<file path="config.mk">
export PLATFORM = asap7
export DESIGN_NAME = memory_sum_controller
export DESIGN_NICKNAME = d
export VERILOG_FILES = /design/src/rtl/memory_sum_controller.sv
export SDC_FILE = /design/constraint.sdc
export NUM_CORES = 1
export LEC_CHECK = 0
export ABC_CLOCK_PERIOD_IN_PS = 450
export BUFFER_PORTS_ARGS = -buffer_cell BUFx2_ASAP7_75t_R
export CORE_AREA = 1 1 11.9 12.1
export CORNER = BC
export CTS_CLUSTER_DIAMETER = 40
export DETAILED_ROUTE_END_ITERATION = 7
export DIE_AREA = 0 0 12.9 13.1
export PLACE_DENSITY_LB_ADDON = 0.1
export SYNTH_ARGS = -nofsm -noshare
export SYNTH_HDL_FRONTEND = slang
export SYNTH_SLANG_ARGS = --single-unit
export TNS_END_PERCENT = 100
</file>
<file path="constraint.sdc">
# times in ps, capacitances in fF
create_clock -name clk -period 450 [get_ports clk]
set_input_delay 67.5 -clock clk [delete_from_list [all_inputs] [get_ports clk]]
set_output_delay 67.5 -clock clk [all_outputs]
set_load 3 [all_outputs]
</file>
<file path="src/rtl/memory_sum_controller.sv">
// Sequentially reads N_READ words from a registered-I/O single-port RAM, sums them
// (wrapping), writes the sum to address N_READ and pulses ready once.
`timescale 1ns/1ps
module memory_sum_controller #(
    parameter int DATA_W = 16,
    parameter int ADDR_W = 5,
    parameter int N_READ = 31
) (
    input  logic              clk,
    input  logic              reset,
    output logic [ADDR_W-1:0] address,
    output logic              rden,
    output logic              wren,
    output logic              ready,
    input  logic [DATA_W-1:0] datain,
    output logic [DATA_W-1:0] dataout
);

    localparam logic [ADDR_W-1:0] LAST_IDX = ADDR_W'(N_READ - 1);
    localparam logic [ADDR_W-1:0] WR_ADDR  = ADDR_W'(N_READ);

    typedef enum logic [3:0] {
        RD_ADDR,
        RD_W1,
        RD_W2,
        RD_W3,
        RD_LOAD,
        WR_SETUP,
        WR,
        WR_HOLD,
        DONE,
        HALT
    } state_t;

    state_t              r_state;
    logic [ADDR_W-1:0]   r_index;
    logic [DATA_W-1:0]   r_acc;
    logic [ADDR_W-1:0]   r_address;
    logic                r_rden;
    logic                r_wren;
    logic                r_ready;
    logic [DATA_W-1:0]   r_dataout;

    always_ff @(posedge clk) begin
        if (reset) begin
            r_state   <= RD_ADDR;
            r_index   <= '0;
            r_acc     <= '0;
            r_address <= '0;
            r_rden    <= 1'b0;
            r_wren    <= 1'b0;
            r_ready   <= 1'b0;
            r_dataout <= '0;
        end else begin
            case (r_state)
                RD_ADDR: begin
                    r_address <= r_index;
                    r_rden    <= 1'b1;
                    r_state   <= RD_W1;
                end
                // Three wait states cover the RAM's two-cycle read latency with a cycle of margin.
                RD_W1: r_state <= RD_W2;
                RD_W2: r_state <= RD_W3;
                RD_W3: r_state <= RD_LOAD;
                RD_LOAD: begin
                    r_acc  <= r_acc + datain;
                    r_rden <= 1'b0;
                    if (r_index == LAST_IDX) begin
                        r_state <= WR_SETUP;
                    end else begin
                        r_index <= r_index + 1'b1;
                        r_state <= RD_ADDR;
                    end
                end
                WR_SETUP: begin
                    r_address <= WR_ADDR;
                    r_dataout <= r_acc;
                    r_wren    <= 1'b0;
                    r_state   <= WR;
                end
                WR: begin
                    r_wren  <= 1'b1;
                    r_state <= WR_HOLD;
                end
                WR_HOLD: begin
                    r_wren  <= 1'b0;
                    r_state <= DONE;
                end
                DONE: begin
                    r_ready <= 1'b1;
                    r_state <= HALT;
                end
                HALT: begin
                    r_ready <= 1'b0;
                end
                default: r_state <= RD_ADDR;
            endcase
        end
    end

    assign address = r_address;
    assign rden    = r_rden;
    assign wren    = r_wren;
    assign ready   = r_ready;
    assign dataout = r_dataout;

endmodule

</file>
<file path="asap7_excerpts/config.mk">
# Some lines of asap7/config.mk
# A value set with ?= is a default, which the design's own settings replace.
export DONT_USE_CELLS          = *x1p*_ASAP7* *xp*_ASAP7*
export DONT_USE_CELLS          += SDF* ICG*
export IO_PLACER_H             ?= M4
export IO_PLACER_V             ?= M5
export PLACE_DENSITY ?= 0.60
export MIN_ROUTING_LAYER       ?= M2
export MIN_CLK_ROUTING_LAYER   ?= M4
export MAX_ROUTING_LAYER       ?= M7
</file>
<file path="asap7_excerpts/tech.lef">
# Some lines of asap7/lef/asap7_tech_1x_201209.lef
LAYER M1
  TYPE ROUTING ;
  DIRECTION VERTICAL ;
  PITCH 0.036 ;
  WIDTH 0.018 ;
END M1
LAYER M2
  TYPE ROUTING ;
  DIRECTION HORIZONTAL ;
  WIDTH 0.018 ;
  PITCH 0.045 0.036 ;
END M2
LAYER M3
  TYPE ROUTING ;
  DIRECTION VERTICAL ;
  PITCH 0.036 ;
  WIDTH 0.018 ;
END M3
LAYER M4
  TYPE ROUTING ;
  DIRECTION HORIZONTAL ;
  PITCH 0.048 ;
  WIDTH 0.024 ;
END M4
LAYER M5
  TYPE ROUTING ;
  DIRECTION VERTICAL ;
  PITCH 0.048 ;
  WIDTH 0.024 ;
END M5
LAYER M6
  TYPE ROUTING ;
  DIRECTION HORIZONTAL ;
  PITCH 0.064 ;
  WIDTH 0.032 ;
END M6
LAYER M7
  TYPE ROUTING ;
  DIRECTION VERTICAL ;
  PITCH 0.064 ;
  WIDTH 0.032 ;
  TYPE ROUTING ;
  DIRECTION VERTICAL ;
END M7
# Some lines of asap7/lef/asap7sc7p5t_28_R_1x_220121a.lef
SITE asap7sc7p5t
  CLASS CORE ;
  SIZE 0.054 BY 0.270 ;
END asap7sc7p5t
</file>
<file path="asap7_excerpts/setRC.tcl">
# Some lines of asap7/setRC.tcl
# kohm/um and fF/um, for estimates until the routed wires are extracted.
set_layer_rc -layer M2 -resistance 4.62311E-02 -capacitance 1.84542E-01
set_layer_rc -layer M3 -resistance 3.63251E-02 -capacitance 1.53955E-01
set_layer_rc -layer M4 -resistance 2.03083E-02 -capacitance 1.89434E-01
set_layer_rc -layer M5 -resistance 1.93005E-02 -capacitance 1.71593E-01
set_layer_rc -layer M6 -resistance 1.18619E-02 -capacitance 1.76146E-01
set_layer_rc -layer M7 -resistance 1.25311E-02 -capacitance 1.47030E-01
set_wire_rc -signal -resistance 3.23151E-02 -capacitance 1.73323E-01
set_wire_rc -clock -resistance 5.13971E-02 -capacitance 1.44549E-01
</file>
<file path="asap7_excerpts/cells.lib">
/* Excerpt of the cell library that the flow read, with its values unchanged. Cells: for some kinds
   of gate, the type with the most total area after synthesis (run 1). Some cells of the worst setup
   path after layout (run 1) are included. Delay tables are given for some arcs of that path, cut to
   the rows and columns near its slews and loads. Where several tables fit an arc's edges, the
   slowest sets its delay; tables that set no delay on this path are left out. Units and nominal
   conditions, the same in each file, are given once. Everything else is left out. */
/* asap7/lib/NLDM/asap7sc7p5t_INVBUF_RVT_FF_nldm_220122.lib.gz */
library (asap7sc7p5t_INVBUF_RVT_FF_nldm_211120) {
  delay_model : table_lookup;
  capacitive_load_unit (1,ff);
  leakage_power_unit : "1pW";
  time_unit : "1ps";
  voltage_unit : "1V";
  nom_temperature : 0;
  nom_voltage : 0.77;
  operating_conditions (PVT_0P77V_0C) {
    process : 1;
    temperature : 0;
    voltage : 0.77;
  }
  lu_table_template (delay_template_7x7_x1) {
    variable_1 : input_net_transition;
    variable_2 : total_output_net_capacitance;
  }
  cell (INVx1_ASAP7_75t_R) {
    area : 0.04374;
    pin (Y) {
      direction : output;
      function : "!A";
      max_capacitance : 46.08;
      timing () {
        related_pin : "A";
        timing_sense : negative_unate;
        timing_type : combinational;
        cell_rise (delay_template_7x7_x1) {
          index_1 ("20, 40, 80");
          index_2 ("1.44, 2.88, 5.76");
          values ( \
            "11.5546, 16.0743, 23.6779", \
            "15.3862, 21.4407, 30.6086", \
            "20.7902, 28.861, 41.2033" \
          );
        }
      }
    }
    pin (A) {
      direction : input;
      capacitance : 0.683716;
    }
  }
}
/* asap7/lib/NLDM/asap7sc7p5t_OA_RVT_FF_nldm_211120.lib.gz */
library (asap7sc7p5t_OA_RVT_FF_nldm_211120) {
  lu_table_template (delay_template_7x7_x1) {
    variable_1 : input_net_transition;
    variable_2 : total_output_net_capacitance;
  }
  cell (OA211x2_ASAP7_75t_R) {
    area : 0.11664;
    leakage_power () {
      value : 109.87;
    }
    pin (Y) {
      direction : output;
      function : "(A1 * B * C) + (A2 * B * C)";
      max_capacitance : 92.16;
    }
    pin (A1) {
      direction : input;
      capacitance : 0.541166;
    }
    pin (A2) {
      direction : input;
      capacitance : 0.570419;
    }
    pin (B) {
      direction : input;
      capacitance : 0.437017;
    }
    pin (C) {
      direction : input;
      capacitance : 0.447261;
    }
  }
  cell (OA221x2_ASAP7_75t_R) {
    area : 0.23328;
    pin (Y) {
      direction : output;
      function : "(A1 * B1 * C) + (A1 * B2 * C) + (A2 * B1 * C) + (A2 * B2 * C)";
      max_capacitance : 92.16;
      timing () {
        related_pin : "B2";
        timing_sense : positive_unate;
        timing_type : combinational;
        when : "(A1 * !A2 * !B1 * C)";
        cell_fall (delay_template_7x7_x1) {
          index_1 ("5, 10, 20");
          index_2 ("2.88, 5.76, 11.52");
          values ( \
            "25.7014, 30.2277, 37.8903", \
            "26.9421, 31.4659, 39.1226", \
            "29.9007, 34.4087, 42.0746" \
          );
        }
      }
    }
    pin (A1) {
      direction : input;
      capacitance : 0.961795;
    }
    pin (A2) {
      direction : input;
      capacitance : 1.02501;
    }
    pin (B1) {
      direction : input;
      capacitance : 0.942725;
    }
    pin (B2) {
      direction : input;
      capacitance : 1.00898;
    }
    pin (C) {
      direction : input;
      capacitance : 0.985599;
    }
  }
}
/* asap7/lib/NLDM/asap7sc7p5t_SIMPLE_RVT_FF_nldm_211120.lib.gz */
library (asap7sc7p5t_SIMPLE_RVT_FF_nldm_250407) {
  lu_table_template (delay_template_7x7) {
    variable_1 : input_net_transition;
    variable_2 : total_output_net_capacitance;
  }
  cell (AND2x2_ASAP7_75t_R) {
    area : 0.08748;
    pin (Y) {
      direction : output;
      function : "(A * B)";
      max_capacitance : 92.16;
      timing () {
        related_pin : "A";
        timing_sense : positive_unate;
        timing_type : combinational;
        cell_rise (delay_template_7x7) {
          index_1 ("10, 20");
          index_2 ("1.44, 2.88");
          values ( \
            "15.6383, 18.1461", \
            "17.3846, 19.9057" \
          );
        }
      }
    }
    pin (A) {
      direction : input;
      capacitance : 0.565527;
    }
    pin (B) {
      direction : input;
      capacitance : 0.577011;
    }
  }
  cell (MAJx2_ASAP7_75t_R) {
    area : 0.13122;
    pin (Y) {
      direction : output;
      function : "(A * B) + (A * C) + (B * C)";
      max_capacitance : 92.16;
      timing () {
        related_pin : "C";
        timing_sense : positive_unate;
        timing_type : combinational;
        when : "(!A * B)";
        cell_fall (delay_template_7x7) {
          index_1 ("10, 20, 40");
          index_2 ("1.44, 2.88");
          values ( \
            "20.8327, 23.3755", \
            "23.2751, 25.8125", \
            "27.2151, 29.8201" \
          );
        }
      }
    }
    pin (A) {
      direction : input;
      capacitance : 0.660089;
    }
    pin (B) {
      direction : input;
      capacitance : 1.2507;
    }
    pin (C) {
      direction : input;
      capacitance : 1.07706;
    }
  }
  cell (NAND2x1_ASAP7_75t_R) {
    area : 0.08748;
    cell_leakage_power : 73.0228;
    leakage_power () {
      value : 73.0228;
    }
    pin (Y) {
      direction : output;
      function : "(!A) + (!B)";
      max_capacitance : 46.08;
    }
    pin (A) {
      direction : input;
      capacitance : 1.07898;
    }
    pin (B) {
      direction : input;
      capacitance : 1.08055;
    }
  }
  cell (OR4x1_ASAP7_75t_R) {
    area : 0.10206;
    pin (Y) {
      direction : output;
      function : "(A) + (B) + (C) + (D)";
      max_capacitance : 46.08;
      timing () {
        related_pin : "C";
        timing_sense : positive_unate;
        timing_type : combinational;
        cell_fall (delay_template_7x7) {
          index_1 ("5, 10, 20");
          index_2 ("1.44, 2.88");
          values ( \
            "27.8934, 32.5978", \
            "28.7735, 33.4832", \
            "30.5369, 35.2469" \
          );
        }
      }
    }
    pin (A) {
      direction : input;
      capacitance : 0.65693;
    }
    pin (B) {
      direction : input;
      capacitance : 0.613645;
    }
    pin (C) {
      direction : input;
      capacitance : 0.612334;
    }
    pin (D) {
      direction : input;
      capacitance : 0.630443;
    }
  }
  cell (XNOR2x2_ASAP7_75t_R) {
    area : 0.16038;
    cell_leakage_power : 154.365;
    leakage_power () {
      value : 154.365;
    }
    pin (Y) {
      direction : output;
      function : "(A * B) + (!A * !B)";
      max_capacitance : 92.16;
    }
    pin (A) {
      direction : input;
      capacitance : 1.08224;
    }
    pin (B) {
      direction : input;
      capacitance : 1.01434;
    }
  }
}
/* asap7/lib/NLDM/asap7sc7p5t_SEQ_RVT_FF_nldm_220123.lib */
library (asap7sc7p5t_SEQ_RVT_FF_nldm_220123) {
  lu_table_template (delay_template_7x7) {
    variable_1 : input_net_transition;
    variable_2 : total_output_net_capacitance;
  }
  cell (DFFHQNx1_ASAP7_75t_R) {
    area : 0.2916;
    leakage_power () {
      value : 150.698;
    }
    pin (QN) {
      direction : output;
      function : "IQN";
      max_capacitance : 46.08;
      timing () {
        related_pin : "CLK";
        timing_sense : non_unate;
        timing_type : rising_edge;
        cell_fall (delay_template_7x7) {
          index_1 ("20, 40");
          index_2 ("2.88, 5.76");
          values ( \
            "45.8049, 54.6668", \
            "49.7248, 58.5865" \
          );
        }
      }
    }
    pin (CLK) {
      direction : input;
      capacitance : 0.52201;
    }
    pin (D) {
      direction : input;
      capacitance : 0.62135;
    }
    ff (IQN,IQNN) {
      clocked_on : "CLK";
      next_state : "!D";
    }
  }
}
</file>
# [Word-level counts from Yosys, hierarchy flattened]
# Cells that the tools add are included.
[classes] n_addsub=2 eq_ne=10 n_mux=6 bitwise_logic=1 reduce_logical=7
[ops] op="$pmux 4 s10" count=1
[ops] op="$add 16x16->16" count=1
[ops] op="$eq 4x3->1 const B" count=4
[ops] op="$pmux 5 s2" count=1
[ops] op="$eq 4x2->1 const B" count=2
[ops] op="$eq 4x4->1 const B" count=2
[ops] op="$reduce_bool 2->1" count=4
[ops] op="$pmux 1 s2" count=3
[ops] op="$add 5x1->5 const B" count=1
[ops] op="$eq 5x5->1 const B" count=1
[ops] op="$eq 4x1->1 const B" count=1
[ops] op="$logic_not 4->1" count=1
[ops] op="$mux 3" count=1
[ops] op="$reduce_and 2->1" count=1
[ops] op="$reduce_or 2->1" count=1
[ops] op="$not 1->1" count=1
[word_totals] regBits=49 in_bits=18 elab_cells=34

# [Longest topological paths before layout]
# Gate-level depths: netlist (run 1).
[depth] depth_word=3 depth_mapped=10 depth_no_buf=10

# [Worst setup path after synthesis (run 1)]
# Ideal clock, no wire load.
[synth_path] path_kind="input-to-reg" start="in datain[0]" end="reg r_acc[14]" setup_ps=14.3 t_arrival_ps=257.5 required_time_ps=435.7 slack_ps=178.1 cell_stages=9 path_buffers=0 path_cell_list="AND2x2 FAx1 MAJx2 OA221x2 OA31x2 OA211x2 OR4x1 AND3x2 NOR3x2"
[synth_between] elab_chain_cells=1
[synth_lines] item="start: declaration" line="15" rtl="input logic [DATA_W-1:0] datain,"
[synth_lines] item="$add 16x16->16" line="66" rtl="r_acc <= r_acc + datain;"
[synth_lines] item="end signal: assignment" line="66"
[synth_lines] item="end: declaration" line="37" rtl="logic [DATA_W-1:0] r_acc;"
# No other way between the ends.
# A chain may end at the register's enable or synchronous reset.

# [Worst setup path after layout (run 1)]
[layout_path] start="reg r_acc[0]" end="reg r_acc[14]"
[layout_between] elab_chain_cells=1
[layout_lines] item="$add 16x16->16" line="66"
# No other way between the ends.

# [Use of the excerpt's cells after synthesis (run 1)]
[synth_cells_by_type] cell="DFFHQNx1" count=49 area_um2=14.288
[synth_cells_by_type] cell="XNOR2x2" count=20 area_um2=3.208
[synth_cells_by_type] cell="OA211x2" count=24 area_um2=2.799
[synth_cells_by_type] cell="NAND2x1" count=27 area_um2=2.362
[synth_cells_by_type] cell="INVx1" count=52 area_um2=2.274
[synth_cells_by_type] cell="AND2x2" count=21 area_um2=1.837
[synth_cells_by_type] cell="MAJx2" count=4 area_um2=0.525
[synth_cells_by_type] cell="OA221x2" count=1 area_um2=0.233
[synth_cells_by_type] cell="OR4x1" count=1 area_um2=0.102
[synth_cells_by_type] cell="other types (29)" count=167 area_um2=18.210
[synth_cells_by_type] cell="all cells" count=366 area_um2=45.840

# [Cell delays on the worst setup path of the routed design (run 1)]
# Extracted parasitics: loads include the wires, and delays are computed at the effective capacitance, not at the whole load.
[layout_launch] path_kind="reg-to-reg" launch_clock_arrival_ps=44.3
[layout_path_arcs] cell="DFFHQNx1" pins="CLK to QN" edges="rise to fall" wire_delay_in_ps=0.0 in_slew_ps=22.5 fanout=4 output_load_fF=4.08 cell_delay_ps=49.8
[layout_path_arcs] cell="INVx1" pins="A to Y" edges="fall to rise" wire_delay_in_ps=0.3 in_slew_ps=31.8 fanout=2 output_load_fF=1.44 cell_delay_ps=13.8
[layout_path_arcs] cell="AND2x2" pins="A to Y" edges="rise to rise" wire_delay_in_ps=0.1 in_slew_ps=16.7 fanout=1 output_load_fF=1.74 cell_delay_ps=17.3
[layout_path_arcs] cell="FAx1" pins="CI to CON" edges="rise to fall" wire_delay_in_ps=0.1 in_slew_ps=9.4 fanout=2 output_load_fF=2.28 cell_delay_ps=18.8
[layout_path_arcs] cell="MAJx2" pins="C to Y" edges="fall to fall" wire_delay_in_ps=0.1 in_slew_ps=34.1 fanout=2 output_load_fF=2.42 cell_delay_ps=27.7
[layout_path_arcs] cell="OA221x2" pins="B2 to Y" edges="fall to fall" wire_delay_in_ps=0.3 in_slew_ps=12.4 fanout=4 output_load_fF=4.23 cell_delay_ps=29.5
[layout_path_arcs] cell="OA31x2" pins="A2 to Y" edges="fall to fall" wire_delay_in_ps=0.6 in_slew_ps=17.9 fanout=3 output_load_fF=2.68 cell_delay_ps=21.8
[layout_path_arcs] cell="OA211x2" pins="A2 to Y" edges="fall to fall" wire_delay_in_ps=0.2 in_slew_ps=13.1 fanout=2 output_load_fF=1.94 cell_delay_ps=25.4
[layout_path_arcs] cell="OR4x1" pins="C to Y" edges="fall to fall" wire_delay_in_ps=0.1 in_slew_ps=12.5 fanout=2 output_load_fF=1.91 cell_delay_ps=30.7
[layout_path_arcs] cell="AND3x2" pins="C to Y" edges="fall to fall" wire_delay_in_ps=0.1 in_slew_ps=17.3 fanout=1 output_load_fF=2.70 cell_delay_ps=18.9
[layout_path_arcs] cell="NOR3x2" pins="C to Y" edges="fall to rise" wire_delay_in_ps=0.2 in_slew_ps=10.3 fanout=1 output_load_fF=0.70 cell_delay_ps=9.1
[layout_capture] t_arrival_ps=309.3 required_time_ps=484.0 slack_ps=174.8

==> out/results.txt, run 1 <==
Synth area leader = DFFHQNx1
DR WL M3 = 418 um
Clock transition at path regs = 22 ps
Drt wl/cell = 1.82 um
Layout fillers = 634
H-tree level count = 2
Max transition margin = 40.3%
Max-slew violations = 0
Setup TNS = 0 ps
Initial core utilization = 39.1%
Cts bufs inserted = 5
Pre-Repair DR Iteration Count = 2
Die Width = 12.9 um
WL final = 868 um
Share of the synthesized area in the top cell type = 31.2%
Max-Cap Viols = 0
Max VDD drop = 0.00269 V
Worst-Margin Slew = 191 ps
Vias per cell = 6.49
Syn-to-layout area delta = 10.8%
Clk buf depth = 2
Final #Nets = 414
Layout cell share with drive strength beyond 1 = 40.2%
Fmax = 3630 MHz
Top layer in use = M5
CTS tree = done
Sequential share of the synthesized area = 31.2%
Gr ovfl total = 0
Number of synthesized register bits = 49
Ant diodes = 0
Post-DP HPWL = 643 um
Most common cell in the netlist = INVx1
CP Capture Point = r_acc[14]
Residual DRC count = 0
Final period util = 61.2%
Crit path kind = reg2reg
Net count after synthesis = 385
Worst r2r path cells = 10
Fin cells = 476
Synth cell types = 38
Critical Path Fanout Max = 4
GP Congestion = 0.508
PD cells = 7260 nW/um^2
# setup viols final = 0
Clock Skew = 3.45 ps
CP cell instances = INVx1 > AND2x2 > FAx1 > MAJx2 > OA221x2 > OA31x2 > OA211x2 > OR4x1 > AND3x2 > NOR3x2
DR vias = 3,091
Die area = 169 um^2
YS warnings = 1
Initial drt markers = 34
M4 wire length = 45 um
Status = finished, final reports clean
Clk Latency, worst-skew pair = 45 ps
Hold Vio Cnt, Final = 0
Gate Count Post-Synth = 366
RSZ-0062 raised after global routing = false
Root Buffer = BUFx4
# resized after CTS = 0
Reg-to-Reg Start = r_acc[0]
Min cycle time layout = 275 ps
GRT Total Usage = 6.60%
Syn Std Cell Area = 45.8 um^2
Crit path from = r_acc[0]
Largest net degree at the start of global routing = 41
First-pass GRT wire length = 1420 um
Worst reg2reg path endpoint = r_acc[14]
Port bufs = 41
CTS Hold Bufs = 0
Asr flop ratio synth = 0%
CP max stage cell = DFFHQNx1
Synth Flop Type = DFFHQNx1
Routed Antenna Nets = 0
Setup crit end kind = flip-flop
Ranking of synthesized cells by area = DFFHQNx1, XNOR2x2, OA211x2
Vias in the first global route = 3,037
Req. time, crit path = 484 ps
Sink Count = 49
Post-CTS Setup Bufs = 0
Placed Cells incl. Taps = 468
Core Box Area = 117 um^2
Die height = 13.1 um
Leakage dissipation = 34.7 nW
WL M2 = 376 um
Crit start category = flip-flop
I/O pin count = 42
Util after Layout = 43.3%
Synth cell count leaders = INVx1, DFFHQNx1, NAND2x1
Hold/Removal Path Class = reg2reg
Row cnt = 40
Flop-to-flop setup slack = 175 ps
CP arrival = 309 ps
CP max stage delay = 50 ps
Syn avg cell area = 0.125 um^2
[layer usage]
layer	global-route usage, %	vias to the layer above
M6	0	0
M2	14.7	1655
M7	0	-
M5	1.91	0
M1	-	1303
M4	1.82	29
M3	13.7	104
[placed cells by master (no fill, tap or decap), types with 3 or more instances in the layout]
cell / n
AND2x2: 21
AND3x1: 20
AND4x1: 14
AO21x1: 12
AO22x1: 7
AO32x1: 3
AOI211x1: 8
AOI21x1: 8
BUFx2: 41
BUFx4: 5
DFFHQNx1: 49
INVx1: 52
MAJx2: 4
NAND2x1: 27
NOR2x1: 3
OA211x2: 24
OA21x2: 6
OAI21x1: 9
OR2x2: 20
OR3x1: 14
XNOR2x2: 20
XOR2x2: 7
[per-stage QoR]
step,hold slack [ps],cell area (um^2),setup WS [ps],power [mW]
finish,40.6,50.8,175,0.369
global route,41.2,50.8,167,0.380
CTS,40.6,50.8,175,0.373
detailed placement,40.3,49.7,154,0.255
global placement,40.7,49.7,155,0.255
floorplan,39.1,45.8,178,0.242
[worst max-delay path: cells and delay by family, from the launching register on]
kind	cells	cell delay [ps]
AOI/OAI and AO/OA	3	77
adders and majority gates	2	46
buffers and inverters	1	14
DFF	1	50
and+or+nand+nor	4	76
[where the power goes]
group | leakage [nW] | switching [mW] | internal [mW]
sequential | 8.05 | 0.00631 | 0.172
combinational | 25.7 | 0.0367 | 0.0325
clock | 0.973 | 0.0583 | 0.0628
total | 34.7 | 0.101 | 0.268
[worst min-delay path by stage]
stage	endpoint	cells after the start	slack, ps	startpoint
floorplan	address[0]	1	39	address[0]
global placement	address[1]	1	41	address[1]
detailed placement	address[1]	1	40	address[1]
CTS	r_state[3]	2	41	reset
global route	r_state[3]	2	41	reset
finish	address[1]	1	41	address[1]
[registers in the layout (all words and copies together), names as in the netlist]
name,cells
dataout,16
r_acc,16
address,5
r_index,5
r_state,4
rden,1
ready,1
wren,1
[area by class of cell]
cell class | count | area, um^2 | area share, %
Sequential cell | 49 | 14.3 | 28.1
Tap cell | 80 | 2.33 | 4.59
Inverter | 52 | 2.27 | 4.48
Clock buffer | 7 | 1.06 | 2.10
Clock inverter | 1 | 0.0729 | 0.144
Timing Repair Buffer | 41 | 2.99 | 5.88
Multi-Input combinational cell | 246 | 27.8 | 54.7
[cells by family (layout without fill, tap and decap cells)]
kind of cell               after synthesis  in the layout  synth area share [%]
DFF                                     49             49                  31.2
adders and majority gates                5              5                  1.59
xor gates and xnor gates                29             29                  10.2
AOI/OAI and AO/OA                       86             86                  23.4
and+or+nand+nor                        126            126                  25.4
buffers and inverters                   71            101                  8.24
Note: power is estimated with default switching activity, not from simulation.
==> inputs of run 2 (changes only) <==
ABC_CLOCK_PERIOD_IN_PS = 256   (was 450)
clock period = 256 ps   (was 450 ps; I/O delays follow)
==> run 2 against run 1 <==
Core utilization grew 1.3 points. Cell count increased by 4.2%. Fmax rose by 9.9%. Global-route usage is 0.28 points higher. Via count is 6.6% higher.
==> out/results.txt, run 2 (same netlist as run 1, synthesis figures left out) <==
PD cells = 11,900 nW/um^2
Cell family with most CP delay = simple AND/OR/NAND/NOR gates
Hold/Removal Path Class = in2reg
H-tree level count = 2
Port bufs = 41
Die Width = 12.9 um
Sink Count = 49
DR vias = 3,296
Tot Pwr = 0.622 mW
Post-CTS Setup Bufs = 0
Clk Latency, worst-skew pair = 45 ps
Die height = 13.1 um
Vias in the first global route = 3,132
Residual DRC count = 0
Gr ovfl total = 0
Leakage dissipation = 36.8 nW
Max transition margin = 71.8%
Pre-Repair DR Iteration Count = 2
CP cell instances = INVx1 > AND2x2 > FAx1 > MAJx2 > OA221x2 > OA31x2 > OA211x2 > OR4x1 > AND3x2 > NOR3x2
Hold-critical path endpoint = r_state[3]
Drt wl/cell = 1.82 um
# resized after CTS = 0
Largest net degree at the start of global routing = 29
Final #Nets = 434
Max-slew violations = 0
Worst r2r path cells = 10
Ant diodes = 0
CP max stage delay = 40 ps
Clock Skew = 3.18 ps
Reg-to-Reg Start = r_acc[0]
Max-Cap Viols = 0
WL M2 = 376 um
Crit path from = r_acc[0]
DR WL M3 = 438 um
Crit path kind = reg2reg
Initial core utilization = 39.1%
Layout cell share with drive strength beyond 1 = 43.0%
Max VDD drop = 0.00480 V
RSZ-0062 raised after global routing = true
GRT Total Usage = 6.88%
Worst-Margin Slew = 90.3 ps
Crit start category = flip-flop
# setup viols final = 0
Core Box Area = 117 um^2
I/O pin count = 42
Post-DP HPWL = 680 um
Status = finished, final reports clean
Util after Layout = 44.6%
Most frequent cells in the layout = INVx1, DFFHQNx1, BUFx2
Bufs and invs on worst path = 1
Setup crit end kind = flip-flop
First-pass GRT wire length = 1470 um
CP arrival = 285 ps
Final period util = 97.8%
Initial drt markers = 89
Worst reg2reg path endpoint = r_acc[14]
CTS tree = done
M4 wire length = 55 um
Row cnt = 40
Top layer in use = M5
Req. time, crit path = 291 ps
Clk buf depth = 2
Hold Crit Depth = 2
Min cycle time layout = 250 ps
CTS Hold Bufs = 0
CP max stage cell = DFFHQNx1
Critical Path Fanout Max = 3
Root Buffer = BUFx4
Min Hold Slack = 12.7 ps
Hold Vio Cnt, Final = 0
Fmax = 3990 MHz
Vias per cell = 6.65
GP Congestion = 0.533
Die area = 169 um^2
Syn-to-layout area delta = 14.1%
Commonest non-fill, non-tap cell in the layout = INVx1
Flop-to-flop setup slack = 6 ps
Worst Hold Launch = reset
WL final = 902 um
Clock transition at path regs = 22 ps
Routed Antenna Nets = 0
Cts bufs inserted = 5
run 2: stage by stage:
stage               setup slack [ps]  instance area (um^2)  setup TNS (ps)  std cells
floorplan                      -1.51                  45.8           -1.51        366
global placement                2.83                  51.4               0        488
detailed placement            -0.846                  51.4          -0.846        488
CTS                             6.67                  52.3               0        496
global route                   -2.21                  52.3           -2.21        496
finish                          5.56                  52.3               0        496
run 2: how the worst max path moves through the flow:
| stage | endpoint | depth (start not counted) |
|---|---|---|
| 6_report | r_acc[14] | 10 |
| 5_1_grt | r_acc[14] | 10 |
| 4_1_cts | r_acc[14] | 10 |
| 3_5_place_dp | r_acc[14] | 10 |
| 3_3_place_gp | r_acc[14] | 10 |
| 2_1_floorplan | r_acc[14] | 10 |
run 2: area by class of cell:
type | count | area [um^2]
flip-flops and latches | 49 | 14.3
clock inverters | 2 | 0.146
clock buffers | 6 | 0.744
multi-input cells | 246 | 27.8
well taps | 80 | 2.33
repair buffers | 61 | 4.74
inverters | 52 | 2.27
fillers | 640 | 64.9
run 2: layer usage:
metal	up-vias	GRT usage [%]
M1	1343	-
M6	0	0
M5	0	2.21
M2	1816	15.3
M4	32	2.42
M7	-	0
M3	105	13.7
run 2: power breakdown:
group | switching, mW | internal (mW)
clock network | 0.102 | 0.0778
logic | 0.0689 | 0.0618
registers | 0.00813 | 0.303
total | 0.180 | 0.442
==> inputs of run 3 (changes only) <==
CTS_BUF_LIST = BUFx16f_ASAP7_75t_R   (was unset)
==> run 3 against run 2 <==
Critical path depth is the same. Via count shrank 0.52%. First-iteration DRC count shrank 2.2%. Clock power grew 69%. Fmax grew 0.67%. Non-clock buffer count is the same. Wire length shrank 0.11%. Global-route usage grew 0.055 points. Sequential share of layout area shrank 0.47 points. Largest cell class unchanged.
==> out/results.txt, run 3 (same netlist as run 1, synthesis figures left out) <==
Status = finished, final reports clean
Place WS = -0.846 ps
Syn-to-layout area delta = 16.1%
Switching Share = 26.4%
Final period util = 97.2%
# resized after CTS = 0
Clock power share = 40.6%
Internal power = 0.552 mW
Die area = 169 um^2
Max transition margin = 73.0%
Max-Cap Viols = 0
Vias in the first global route = 3,146
GP Congestion = 0.533
Req. time, crit path = 278 ps
WL final = 901 um
Hold Vio Cnt, Final = 0
Initial core utilization = 39.1%
Tot Pwr = 0.750 mW
Clock transition at path regs = 10 ps
Port bufs = 41
Layout cell share with drive strength beyond 1 = 43.0%
Crit path kind = reg2reg
Final #Nets = 434
Drt wl/cell = 1.82 um
Critical Path Fanout Max = 3
Fmax = 4020 MHz
Initial drt markers = 87
Sequential fraction of design power = 42.0%
# setup viols final = 0
Cts bufs inserted = 5
Core Box Area = 117 um^2
Commonest non-fill, non-tap cell in the layout = INVx1
Die Width = 12.9 um
Worst-Margin Slew = 86.3 ps
Max-slew violations = 0
Post-CTS Setup Bufs = 0
Ant diodes = 0
First-pass GRT wire length = 1470 um
GRT Total Usage = 6.93%
Util after Layout = 45.4%
Largest net degree at the start of global routing = 29
Hold/Removal Path Class = in2reg
Sink Count = 49
Final worst-path setup slack = 7.23 ps
Clk buf depth = 2
Clock Skew = 2.34 ps
I/O pin count = 42
H-tree level count = 2
Post-DP HPWL = 680 um
Leakage dissipation = 37.8 nW
Min cycle time layout = 249 ps
Net Sw Power = 0.198 mW
CP arrival = 270 ps
Min Hold Slack = 26.8 ps
Fin cells = 496
Setup crit end kind = flip-flop
Placed Cells incl. Taps = 488
Max VDD drop = 0.00748 V
Most frequent cells in the layout = INVx1, DFFHQNx1, BUFx2
Crit start category = flip-flop
Routed Antenna Nets = 0
Vias per cell = 6.61
Die height = 13.1 um
Pre-Repair DR Iteration Count = 3
Gr ovfl total = 0
Design Area, Final = 53.2 um^2
CTS tree = done
RSZ-0062 raised after global routing = true
Residual DRC count = 0
Clk Latency, worst-skew pair = 33 ps
Area after DPL = 51.4 um^2
Setup TNS = 0 ps
Row cnt = 40
PD cells = 14,100 nW/um^2
Root Buffer = BUFx16f
DR vias = 3,279
Comb power frac = 17.4%
## run 3: cell types whose count changed in the layout (fill, tap and decap cells not counted)
cell     before  now
BUFx12        1    0
BUFx16f       0    5
INVx2         0    1
BUFx4         5    0
## run 3: what timing repair did
| action | 4_1_cts | 5_1_grt |
|---|---|---|
| endpoints found under the hold margin | 0 | 0 |
| hold buffers | 0 | 0 |
| setup endpoints to repair | 0 | 1 |
## run 3: worst paths after layout
check | startpoint | to | slack [ps] | depth (start not counted)
setup / recovery | r_acc[0] | r_acc[14] | 7 | 10
hold / removal | reset | r_state[3] | 27 | 2
setup reg to reg | r_acc[0] | r_acc[14] | 7 | 10
hold reg to reg | address[1] | address[1] | 41 | 1
## run 3: critical path, stage by stage, from the launching register on
cell and delay [ps]:
DFFHQNx1 37, INVx1 10, AND2x2 17, FAx1 16, MAJx2 27, OA221x2 26
OA31x2 21, OA211x2 26, OR4x1 28, AND3x2 19, NOR3x2 9
## run 3: layout make-up
cell class	count	area, um^2
fill	642	64.0
multi-input combinational	246	27.8
sequential	49	14.3
timing repair buffer	61	4.74
tap	80	2.33
inverter	52	2.27
clock buffer	5	1.60
clock inverter	3	0.204
## run 3: power by group through the flow
stage | clock network (mW) | registers (mW) | logic [mW]
final | 0.304 | 0.315 | 0.131
after global routing | 0.319 | 0.315 | 0.137
after CTS | 0.310 | 0.315 | 0.132
after detailed placement | 0 | 0.323 | 0.131
after global placement | 0 | 0.323 | 0.131
after floorplan | 0 | 0.321 | 0.104
## run 3: layer usage
metal  track usage (%)  wire length [um]  vias to the layer above
M1                   -                 -                     1343
M2                15.2               373                     1797
M3                13.9               439                      107
M4                1.92                50                       32
M5                2.96                37                        0
M6                   0                 0                        0
M7                   0                 0                        -
